## src/rtl/mem_access_arbiter.sv

```systemverilog
// Fixed-priority sequencer for the shared memory address port (exc > data > fetch).
// Holds IorD/MemWR/grant for LAT cycles, then gives the winner a one-cycle done pulse.
module mem_access_arbiter #(
    parameter int LAT = 2
) (
    input  logic       clk,
    input  logic       reset,
    input  logic       req_fetch,
    input  logic       req_data,
    input  logic       data_we,
    input  logic       req_exc,
    input  logic       exc_sel,
    output logic [1:0] IorD,
    output logic       MemWR,
    output logic       busy,
    output logic [2:0] grant,
    output logic       done_fetch,
    output logic       done_data,
    output logic       done_exc
);
    typedef enum logic [1:0] {IDLE, ACCESS, DONE} state_t;

    localparam logic [3:0] CNT_LOAD = 4'(LAT - 1);

    state_t     state, state_n;
    logic [3:0] cnt, cnt_n;
    logic [1:0] iord_n;
    logic       we_n;
    logic [2:0] grant_n;
    logic [2:0] done_r, done_n;

    always_ff @(posedge clk or negedge reset) begin
        if (!reset) begin
            state  <= IDLE;
            cnt    <= 4'd0;
            IorD   <= 2'b00;
            MemWR  <= 1'b0;
            grant  <= 3'b000;
            done_r <= 3'b000;
        end else begin
            state  <= state_n;
            cnt    <= cnt_n;
            IorD   <= iord_n;
            MemWR  <= we_n;
            grant  <= grant_n;
            done_r <= done_n;
        end
    end

    always_comb begin
        state_n = state;
        cnt_n   = cnt;
        iord_n  = IorD;
        we_n    = MemWR;
        grant_n = grant;
        done_n  = 3'b000;
        case (state)
            IDLE: begin
                iord_n  = 2'b00;
                we_n    = 1'b0;
                grant_n = 3'b000;
                if (req_exc) begin
                    iord_n  = {1'b1, exc_sel};
                    grant_n = 3'b100;
                end else if (req_data) begin
                    iord_n  = 2'b01;
                    we_n    = data_we;
                    grant_n = 3'b010;
                end else if (req_fetch) begin
                    grant_n = 3'b001;
                end
                if (req_exc || req_data || req_fetch) begin
                    cnt_n   = CNT_LOAD;
                    state_n = ACCESS;
                end
            end
            ACCESS: begin
                // Address and grant stay put; only the latency counter moves.
                if (cnt == 4'd0) begin
                    state_n = DONE;
                    we_n    = 1'b0;
                    done_n  = grant;
                end else begin
                    cnt_n = cnt - 4'd1;
                end
            end
            DONE: begin
                // IorD/grant were held through this cycle so read data can be captured.
                state_n = IDLE;
                iord_n  = 2'b00;
                grant_n = 3'b000;
                cnt_n   = 4'd0;
            end
            default: begin
                state_n = IDLE;
                iord_n  = 2'b00;
                we_n    = 1'b0;
                grant_n = 3'b000;
                cnt_n   = 4'd0;
            end
        endcase
    end

    assign busy = (state != IDLE);
    assign {done_exc, done_data, done_fetch} = done_r;

endmodule
```

## config.mk

```make
export PLATFORM = asap7
export DESIGN_NAME = mem_access_arbiter
export DESIGN_NICKNAME = d
export VERILOG_FILES = /design/src/rtl/mem_access_arbiter.sv
export SDC_FILE = /design/constraint.sdc
export NUM_CORES = 1
export LEC_CHECK = 0
export ABC_AREA = 1
export CAP_MARGIN = 20
export CORE_UTILIZATION = 60
export CORNER = BC
export CTS_CLUSTER_DIAMETER = 25
export CTS_CLUSTER_SIZE = 30
export DETAILED_ROUTE_END_ITERATION = 16
export DONT_BUFFER_PORTS = 1
export PLACE_DENSITY = 0.78
export SYNTH_ARGS = -nofsm -noshare
export SYNTH_HDL_FRONTEND = slang
export SYNTH_SLANG_ARGS = --single-unit
```

## constraint.sdc

```tcl
# times in ps, capacitances in fF
create_clock -name clk -period 230 [get_ports clk]
set_clock_uncertainty 10 [all_clocks]
set_input_delay 11.5 -clock clk [delete_from_list [all_inputs] [get_ports clk]]
set_output_delay 11.5 -clock clk [all_outputs]
set_load 0.5 [all_outputs]
```

## asap7_excerpts/config.mk

```make
# From asap7/config.mk (excerpt)
# The design's config.mk overrides what is set with ?=.
export DONT_USE_CELLS          = *x1p*_ASAP7* *xp*_ASAP7*
export DONT_USE_CELLS          += SDF* ICG*
export MIN_ROUTING_LAYER       ?= M2
export MIN_CLK_ROUTING_LAYER   ?= M4
export MAX_ROUTING_LAYER       ?= M7
```

## asap7_excerpts/tech.lef

```lef
# From asap7/lef/asap7_tech_1x_201209.lef (excerpt)
LAYER M2
  TYPE ROUTING ;
  DIRECTION HORIZONTAL ;
  WIDTH 0.018 ;
  PITCH 0.045 0.036 ;
END M2
LAYER M3
  TYPE ROUTING ;
  DIRECTION VERTICAL ;
  PITCH 0.036 ;
  WIDTH 0.018 ;
END M3
LAYER M4
  TYPE ROUTING ;
  DIRECTION HORIZONTAL ;
  PITCH 0.048 ;
  WIDTH 0.024 ;
END M4
LAYER M5
  TYPE ROUTING ;
  DIRECTION VERTICAL ;
  PITCH 0.048 ;
  WIDTH 0.024 ;
END M5
LAYER M6
  TYPE ROUTING ;
  DIRECTION HORIZONTAL ;
  PITCH 0.064 ;
  WIDTH 0.032 ;
END M6
LAYER M7
  TYPE ROUTING ;
  DIRECTION VERTICAL ;
  PITCH 0.064 ;
  WIDTH 0.032 ;
  TYPE ROUTING ;
  DIRECTION VERTICAL ;
END M7
# From asap7/lef/asap7sc7p5t_28_R_1x_220121a.lef (excerpt)
SITE asap7sc7p5t
  CLASS CORE ;
  SIZE 0.054 BY 0.270 ;
END asap7sc7p5t
```

## asap7_excerpts/setRC.tcl

```tcl
# From asap7/setRC.tcl (excerpt)
# kohm/um and fF/um, for estimates until the routed wires are extracted.
set_layer_rc -layer M2 -resistance 4.62311E-02 -capacitance 1.84542E-01
set_layer_rc -layer M3 -resistance 3.63251E-02 -capacitance 1.53955E-01
set_layer_rc -layer M4 -resistance 2.03083E-02 -capacitance 1.89434E-01
set_layer_rc -layer M5 -resistance 1.93005E-02 -capacitance 1.71593E-01
set_layer_rc -layer M6 -resistance 1.18619E-02 -capacitance 1.76146E-01
set_layer_rc -layer M7 -resistance 1.25311E-02 -capacitance 1.47030E-01
set_wire_rc -signal -resistance 3.23151E-02 -capacitance 1.73323E-01
set_wire_rc -clock -resistance 5.13971E-02 -capacitance 1.44549E-01
```

## asap7_excerpts/cells.lib

```liberty
/* Excerpt of the cell library that the flow read, with its values unchanged. It holds, for a
   selection of cell families, the type with the most total area after synthesis of the first run.
   Some cells of the worst setup path after layout of the first run are included. Delay tables are
   given for some arcs of that path. All files have the units and conditions of the first.
   Everything else is left out. */
/* asap7/lib/NLDM/asap7sc7p5t_INVBUF_RVT_FF_nldm_220122.lib.gz */
library (asap7sc7p5t_INVBUF_RVT_FF_nldm_211120) {
  delay_model : table_lookup;
  capacitive_load_unit (1,ff);
  leakage_power_unit : "1pW";
  time_unit : "1ps";
  voltage_unit : "1V";
  nom_temperature : 0;
  nom_voltage : 0.77;
  operating_conditions (PVT_0P77V_0C) {
    process : 1;
    temperature : 0;
    voltage : 0.77;
  }
  cell (INVx1_ASAP7_75t_R) {
    area : 0.04374;
    leakage_power () {
      value : 32.6162;
    }
    pin (Y) {
      direction : output;
      function : "!A";
    }
    pin (A) {
      direction : input;
      capacitance : 0.683716;
    }
  }
}
/* asap7/lib/NLDM/asap7sc7p5t_SIMPLE_RVT_FF_nldm_211120.lib.gz */
library (asap7sc7p5t_SIMPLE_RVT_FF_nldm_250407) {
  lu_table_template (delay_template_7x7) {
    variable_1 : input_net_transition;
    variable_2 : total_output_net_capacitance;
  }
  cell (AND3x4_ASAP7_75t_R) {
    area : 0.20412;
    pin (Y) {
      direction : output;
      function : "(A * B * C)";
      timing () {
        related_pin : "A";
        timing_sense : positive_unate;
        timing_type : combinational;
        cell_rise (delay_template_7x7) {
          index_1 ("5, 10, 20, 40, 80, 160, 320");
          index_2 ("2.88, 5.76, 11.52, 23.04, 46.08, 92.16, 184.32");
          values ( \
            "18.9065, 21.8589, 26.7602, 35.2438, 51.022, 81.8469, 143.226", \
            "20.2761, 23.2272, 28.1232, 36.6286, 52.4009, 83.2264, 144.614", \
            "23.0439, 25.983, 30.875, 39.3872, 55.1489, 85.9878, 147.382", \
            "27.0469, 30.0486, 35.0354, 43.6257, 59.4496, 90.2927, 151.679", \
            "32.3535, 35.3465, 40.248, 48.8998, 64.9084, 95.8745, 157.243", \
            "38.8593, 41.9975, 46.9756, 55.6228, 71.5328, 102.585, 164.145", \
            "46.1442, 49.6408, 55.0123, 63.7423, 79.6417, 110.528, 172.115" \
          );
        }
      }
    }
    pin (A) {
      direction : input;
      capacitance : 1.08526;
    }
    pin (B) {
      direction : input;
      capacitance : 1.04071;
    }
    pin (C) {
      direction : input;
      capacitance : 1.07619;
    }
  }
  cell (NAND2x2_ASAP7_75t_R) {
    area : 0.1458;
    cell_leakage_power : 146.047;
    leakage_power () {
      value : 146.047;
    }
    pin (Y) {
      direction : output;
      function : "(!A) + (!B)";
      timing () {
        related_pin : "B";
        timing_sense : negative_unate;
        timing_type : combinational;
        cell_fall (delay_template_7x7) {
          index_1 ("5, 10, 20, 40, 80, 160, 320");
          index_2 ("1.44, 2.88, 5.76, 11.52, 23.04, 46.08, 92.16");
          values ( \
            "5.19586, 6.74077, 9.7204, 15.5943, 27.2733, 50.5912, 97.2108", \
            "6.33679, 8.18775, 11.2237, 17.1119, 28.8092, 52.1383, 98.758", \
            "7.66387, 10.1078, 13.9841, 20.1783, 31.9038, 55.2383, 101.869", \
            "9.16517, 12.4305, 17.5801, 25.558, 38.0818, 61.4642, 108.167", \
            "10.6479, 14.888, 21.7986, 32.4248, 48.6971, 73.8867, 120.57", \
            "11.4928, 17.1735, 26.2761, 40.5253, 62.1803, 94.8745, 145.462", \
            "10.3385, 17.9382, 30.049, 48.7805, 77.8976, 121.511, 187.362" \
          );
        }
      }
    }
    pin (A) {
      direction : input;
      capacitance : 2.09909;
    }
    pin (B) {
      direction : input;
      capacitance : 2.22176;
    }
  }
  cell (NOR2x1_ASAP7_75t_R) {
    area : 0.08748;
    cell_leakage_power : 45.8729;
    leakage_power () {
      value : 45.8729;
    }
    pin (Y) {
      direction : output;
      function : "(!A * !B)";
    }
    pin (A) {
      direction : input;
      capacitance : 1.08944;
    }
    pin (B) {
      direction : input;
      capacitance : 1.10419;
    }
  }
}
/* asap7/lib/NLDM/asap7sc7p5t_SEQ_RVT_FF_nldm_220123.lib */
library (asap7sc7p5t_SEQ_RVT_FF_nldm_220123) {
  cell (DFFASRHQNx1_ASAP7_75t_R) {
    area : 0.37908;
    leakage_power () {
      value : 190.671;
    }
    pin (QN) {
      direction : output;
      function : "IQN";
    }
    pin (CLK) {
      direction : input;
      capacitance : 0.503152;
    }
    pin (D) {
      direction : input;
      capacitance : 0.623429;
    }
    pin (RESETN) {
      direction : input;
      capacitance : 0.802909;
    }
    pin (SETN) {
      direction : input;
      capacitance : 1.16446;
    }
    ff (IQN,IQNN) {
      clear : "!SETN";
      clocked_on : "CLK";
      next_state : "!D";
      preset : "!RESETN";
    }
  }
}
```

**Cells and area after synthesis of the first run, for the excerpt's cell types**

Instances and area:

| cell type | count | area (um^2) |
|---|---|---|
| DFFASRHQNx1 | 14 | 5.307 |
| NAND2x2 | 6 | 0.875 |
| NOR2x1 | 9 | 0.787 |
| INVx1 | 16 | 0.700 |
| AND3x4 | 1 | 0.204 |
| other types (16) | 30 | 3.339 |
| all cells | 76 | 11.212 |

**Slew, load and delay along the final worst setup path of the first run**

With extracted wires. A load is pins plus wire; the timer also models wire resistance, so a delay can differ from the table's value at that load.

- Kind: register to register
- Clock arrival at the launching flip-flop: 30.5 ps

Arcs:

| cell type | arc | edges | wire delay to the input (ps) | input transition (ps) | load (fF) | arc delay (ps) |
|---|---|---|---|---|---|---|
| DFFASRHQNx1 | CLK -> QN | rise -> rise | 0.0 | 18.4 | 6.36 | 61.2 |
| NAND2x2 | B -> Y | rise -> fall | 0.4 | 48.4 | 5.09 | 16.9 |
| INVx4 | A -> Y | fall -> rise | 0.6 | 24.2 | 5.29 | 11.4 |
| AND3x4 | A -> Y | rise -> rise | 0.3 | 14.5 | 2.47 | 21.1 |
| NAND2x1 | B -> Y | rise -> fall | 0.2 | 9.7 | 0.62 | 5.9 |
| BUFx2 | A -> Y | fall -> fall | 0.0 | 6.8 | 1.20 | 13.6 |
| NAND2x1 | A -> Y | fall -> rise | 0.1 | 6.4 | 0.63 | 7.9 |
| BUFx2 | A -> Y | rise -> rise | 0.0 | 8.9 | 0.96 | 13.3 |

- Arrival time: 183.6 ps
- Data required time: 239.8 ps
- Slack: 56.2 ps

==> flow_metrics.tcl, run 1 <==
set metrics [dict create \
    fmax_mhz 5750 \
    status "finished, final reports clean" \
    routabilityCongestion 0.522 \
    synthAdderAreaFrac_pct 0 \
    cts_sinks 14 \
    synth.distinct_cells 21 \
    viasPerCell 5.33 \
    hold_viol_final 0 \
    vdd_drop_max_uv 9350 \
    arrival_ps 184 \
    fin_nets 116 \
    comb_power_share_pct 51.2 \
    drv_slew 0 \
    hpwl_um 127 \
    htree_num_levels 1 \
    clkLatencyLatePin_ps 31 \
    grt_pass1_vias 751 \
    syn_area_um2 11.2 \
    power.share.switching_pct 45.9 \
    path_max_fanout 6 \
    die_y_um 6.32 \
    hp-class "in2reg" \
    path_class "reg2reg" \
    clock_path_buffers 2 \
    portBuffers 0 \
    yosysMostFrequentCell "INVx1" \
    min_period_ps 174 \
    drcViolationCount 0 \
    p_int_w 0.000245 \
    critPathCaptureType "register" \
    synth_area_leaders "DFFASRHQNx1 47%, NAND2x2 7.8%, NOR2x1 7.0%, INVx1 6.2%, AO21x1 4.7%" \
    p_clk_share_pct 14.7 \
    p_total_w 0.000454 \
    p_per_area_nw_per_um2 32100 \
    avgRoutedWirePerCell_um 1.33 \
    grt_max_degree 15 \
    yosysWarnings 1 \
    grt.total_usage_pct 5.97 \
    numCtsBuffers 3 \
    p_sw_w 0.000208 \
    first_pass_iters 2 \
    cts_tree "built" \
    path_clk_slew_ps 19 \
    synthTopCellsByCount "16 x INVx1, 14 x DFFASRHQNx1, 9 x NOR2x1" \
    dieArea_um2 40.0 \
    drv_cap 0 \
    timing.final.crit_share_pct 75.6 \
    vias 735 \
    rsz0062_at_grt "false" \
    rows 15 \
    cp-start-kind "register" \
    synth_compound_area_share_pct 13.1 \
    p_leak_nw 6.09 \
    synth_xor_area_share_pct 1.43 \
    grt_pass1_wl_um 307 \
    setup_viol 0 \
    grt_remaining_overflow 0 \
    cts_resized 0 \
    async_reset_ff_share_pct 100 \
    synth-seq-cells 14 \
    seq_power_share_pct 34.1 \
    synthSimpleGateAreaFrac_pct 29.4 \
    diodes 0 \
    yosysTopAreaCell "DFFASRHQNx1" \
    netlist.area_leader.share_pct 47.3 \
    cp_data_required_time_ps 240 \
    die_w_um 6.32 \
    ys_seq_area_share_pct 47.3 \
    drtAntennaViolNets 0 \
    tightest_slew_ps 48.4 \
    initial_utilization_pct 64.9 \
    synth_area_per_cell_um2 0.148 \
    setup_tns_ps 0 \
    synth_comb_area_leader "simple AND/OR/NAND/NOR gates" \
    syn_inst 76 \
    slew_headroom_pct 84.9 \
    synthFlopType "DFFASRHQNx1" \
    drive_gt1_share_pct 31.5 \
    drt_iter0_drc 9 \
    core_area_um2 17.3 \
    io_pins 17 \
    routed_wl_um 183 \
    cts-root-buf "BUFx2" \
    areaGrowthSynthToFinish_pct 26.1 \
]
-- routing by layer --
metal | track usage (%) | up-vias | routed length, µm
M1 | - | 278 | -
M2 | 10.5 | 397 | 56
M3 | 12.4 | 48 | 96
M4 | 3.71 | 12 | 22
M5 | 2.63 | 0 | 8
M6 | 0 | 0 | 0
M7 | 0 | - | 0
-- stage by stage --
stage               setup slack [ps]  hold WS, ps  instance area [µm²]  cells  utilization (%)
floorplan                       77.3        -15.4                 11.8     89                -
global route                    51.3         1.55                 14.1    138             81.9
detailed placement              71.4        -15.2                 12.6    118             72.8
CTS                             58.4        0.552                 14.1    138             81.9
finish                          56.2         2.16                 14.1    138             81.9
global placement                74.3        -15.2                 12.6    118             72.8
-- power by group through the flow --
stage,Combinational (W),Clock (W),Sequential [W]
after floorplan,0.000203,0,0.000155
after global placement,0.000214,0,0.000157
after detailed placement,0.000215,0,0.000157
after CTS,0.000232,0.0000668,0.000155
after global routing,0.000243,0.0000689,0.000157
final,0.000232,0.0000665,0.000155
-- critical path, stage by stage (launching register included) --
cell and delay (ps):
DFFASRHQNx1 61, NAND2x2 17, INVx4 11, AND3x4 21, NAND2x1 6, BUFx2 14
NAND2x1 8, BUFx2 13
-- layout make-up --
cell class                      count  area [µm²]
Timing Repair Buffer               16        1.17
Inverter                           18       0.860
Tie cell                           14       0.612
Sequential cell                    14        5.31
Multi-Input combinational cell     42        4.93
Fill cell                          66        3.13
Clock buffer                        4       0.394
Tap cell                           30       0.875
-- kinds of logic (layout without fill, tap and decap cells) --
| family | count (synthesis) | count (layout) |
|---|---|---|
| AO/OA/AOI/OAI | 14 | 14 |
| other | 1 | 14 |
| XOR/XNOR | 1 | 1 |
| AND/OR/NAND/NOR | 27 | 27 |
| flip-flops | 14 | 14 |
| buffers and inverters | 19 | 38 |
-- path summary, 6_finish.rpt --
kind	slack, ps	start	to	depth (start not counted)
setup / recovery	56	state[1]	MemWR	7
hold / removal	2	req_data	IorD[0]	3
setup reg to reg	56	state[1]	MemWR	7
hold reg to reg	29	grant[0]	done_r[0]	1
max in group asynchronous	193	reset	cnt[1]	4
min in group asynchronous	6	reset	grant[2]	4
-- flip-flops by register name, summed over array words and instances (netlist names) --
register / count
state: 2
cnt: 4
MemWR: 1
IorD: 1
grant: 3
done_r: 3
-- timing repair --
item	in CTS	in global routing
setup buffers	0	0
endpoints found under the hold margin	24	0
hold buffers	16	0
-- cell usage in the layout (no fill, tap or decap) --
cell type / synthesis / layout
NAND2x2: 6 / 6
NOR2x1: 9 / 9
AO21x1: 6 / 6
BUFx2: 1 / 19
OAI21x1: 4 / 4
NAND3x1: 1 / 1
NOR3x2: 1 / 1
BUFx8: 0 / 1
AO22x1: 1 / 1
AO32x1: 1 / 1
INVx1: 16 / 16
NOR3x1: 1 / 1
AND2x2: 1 / 1
XOR2x2: 1 / 1
AND3x4: 1 / 1
NAND2x1: 5 / 5
NOR2x2: 2 / 2
INVx3: 1 / 1
INVx4: 1 / 1
DFFASRHQNx1: 14 / 14
TIEHIx1: 1 / 14
AOI21x1: 2 / 2
No activity file was read; power rests on OpenSTA's default activity.
==> run 2, diff against run 1 <==
- ABC_AREA: 1 -> 0
- CORE_UTILIZATION: 60 -> 53
- PLACE_DENSITY: 0.78 -> 0.73
- clock period: 230 -> 145 ps (I/O delays scaled with it)
==> flow_metrics.tcl, run 2 <==
set metrics [dict create \
    status "finished, violations left" \
    violations "setup timing" \
    yosysMostFrequentCell "INVx1" \
    syn_area_um2 10.0 \
    cp-start-kind "register" \
    layout_commonest_cell "BUFx2" \
    min_period_ps 162 \
    async_reset_ff_share_pct 100 \
    cts_tree "built" \
    drtAntennaViolNets 0 \
    synth.distinct_cells 19 \
    portBuffers 0 \
    r2r_cells 6 \
    dieArea_um2 40.3 \
    drv_slew 0 \
    hold_viol_final 0 \
    clkLatencyLatePin_ps 32 \
    r2r-start "state[1]" \
    vdd_drop_max_uv 15700 \
    die_w_um 6.35 \
    netlist.area_leader.share_pct 53.0 \
    io_pins 17 \
    rows 15 \
    critPathCaptureType "register" \
    path_clk_slew_ps 20 \
    tightest_slew_ps 47.0 \
    drt_iter0_drc 18 \
    pre_cts_slack_ps -12.8 \
    core_area_um2 17.5 \
    syn_inst 70 \
    arrival_ps 174 \
    endpoint "cnt[2]" \
    grt_max_degree 15 \
    path_max_fanout 3 \
    slew_headroom_pct 85.3 \
    largest_reg_flops 4 \
    grt_remaining_overflow 0 \
    top_regs "cnt x4, done_r x3, grant x3" \
    routed_wl_um 253 \
    cts_sinks 14 \
    p_leak_nw 7.85 \
    cts-root-buf "BUFx2" \
    diodes 0 \
    yosysWarnings 1 \
    cp_data_required_time_ps 156 \
    grt.total_usage_pct 7.56 \
    grt_pass1_vias 762 \
    fmax_mhz 6160 \
    r2r_end "cnt[2]" \
    rsz0062_at_grt "true" \
    multiInputGateArea_um2 3.62 \
    regMostFlops "cnt" \
    area.sequential_um2 5.31 \
    final_cell_mix "22 x BUFx2, 14 x DFFASRHQNx1, 14 x TIEHIx1" \
    synthTopCellsByCount "15 x INVx1, 14 x DFFASRHQNx1, 9 x AO21x1" \
    fin_nets 128 \
    fin_ws_ps -17.4 \
    hpwl_um 130 \
    p_per_area_nw_per_um2 57700 \
    vias 845 \
    first_pass_iters 3 \
    path_class "reg2reg" \
    crit_start "state[1]" \
    r2r_slack_ps -17 \
    synth_area_per_cell_um2 0.143 \
    fill_cells 67 \
    grt_pass1_wl_um 364 \
    synth_area_leaders "DFFASRHQNx1 53%, AO21x1 7.9%, INVx1 6.6%, NOR2x1 4.4%, NAND2x1 3.5%" \
    die_y_um 6.35 \
    drcViolationCount 0 \
    hp-class "in2reg" \
    avgRoutedWirePerCell_um 1.69 \
    setup_tns_ps -98.9 \
    synth-seq-cells 14 \
    timing.final.crit_share_pct 112 \
    numCtsBuffers 3 \
    drive_gt1_share_pct 48.3 \
    initial_utilization_pct 57.2 \
    routabilityCongestion 0.521 \
    areaGrowthSynthToFinish_pct 48.5 \
    hp-start "req_fetch" \
    viasPerCell 5.63 \
    synthFlopType "DFFASRHQNx1" \
    yosysTopAreaCell "DFFASRHQNx1" \
    fin_util_pct 85.0 \
    hold_ws_ps 3.82 \
    setup_viol 13 \
    drv_cap 0 \
    htree_num_levels 1 \
    clock_path_buffers 2 \
    ys_seq_area_share_pct 53.0 \
]
run 2: metal layers:
layer	wire [µm]	global-route usage [%]	vias to the layer above
M1	-	-	304
M2	71	14.1	437
M3	137	16.0	91
M4	37	3.09	13
M5	6	3.69	0
M6	0	0	0
M7	0	0	-
run 2: repair_timing:
action                                 CTS  global route
endpoints found under the hold margin   23             2
gates resized for setup                  6             7
setup endpoints to repair               11            14
pin swaps                                5             2
hold buffers                            18             1
setup buffers                            6             1
run 2: worst min path at each step:
stage                    end  cells after the start
finish              grant[0]                      4
CTS                   cnt[3]                      4
global route        grant[0]                      4
global placement      cnt[3]                      0
detailed placement    cnt[3]                      0
floorplan            IorD[0]                      0
run 2: cells by family (layout without fill, tap and decap cells):
group	Yosys count	count (layout)	synth area share, %
AO/OA/AOI/OAI	17	17	16.7
XOR/XNOR	1	1	1.60
buffers and inverters	19	56	11.1
flip-flops	14	14	53.0
other	1	14	0.437
AND/OR/NAND/NOR	18	18	17.2
run 2: worst max-delay path, cell delays in order (launching register included):
cell	delay, ps
DFFASRHQNx1	47
AND2x4	19
INVx4	5
OR4x2	32
BUFx6f	16
NOR2x1	7
AO21x1	14
run 2: power breakdown:
group | total (W) | switching [W] | internal, W
sequential | 0.000228 | 0.0000345 | 0.000194
combinational | 0.000521 | 0.000222 | 0.000299
clock | 0.000109 | 0.0000506 | 0.0000588
total | 0.000859 | 0.000307 | 0.000551
run 2: final cells by class:
| class | instances | area share [%] |
|---|---|---|
| Sequential cell | 14 | 35.7 |
| Timing Repair Buffer | 36 | 22.1 |
| Tie cell | 14 | 4.12 |
| Tap cell | 30 | 5.88 |
| Clock buffer | 4 | 2.65 |
| Multi-Input combinational cell | 36 | 24.3 |
| Inverter | 16 | 5.29 |
run 2: metrics by stage:
| step | total power, W | cell area, µm² | instances |
|---|---|---|---|
| final | 0.000859 | 14.9 | 150 |
| after global routing | 0.000880 | 14.9 | 150 |
| after CTS | 0.000796 | 14.5 | 148 |
| after detailed placement | 0.000599 | 12.0 | 120 |
| after global placement | 0.000595 | 12.0 | 120 |
| after floorplan | 0.000538 | 10.6 | 83 |
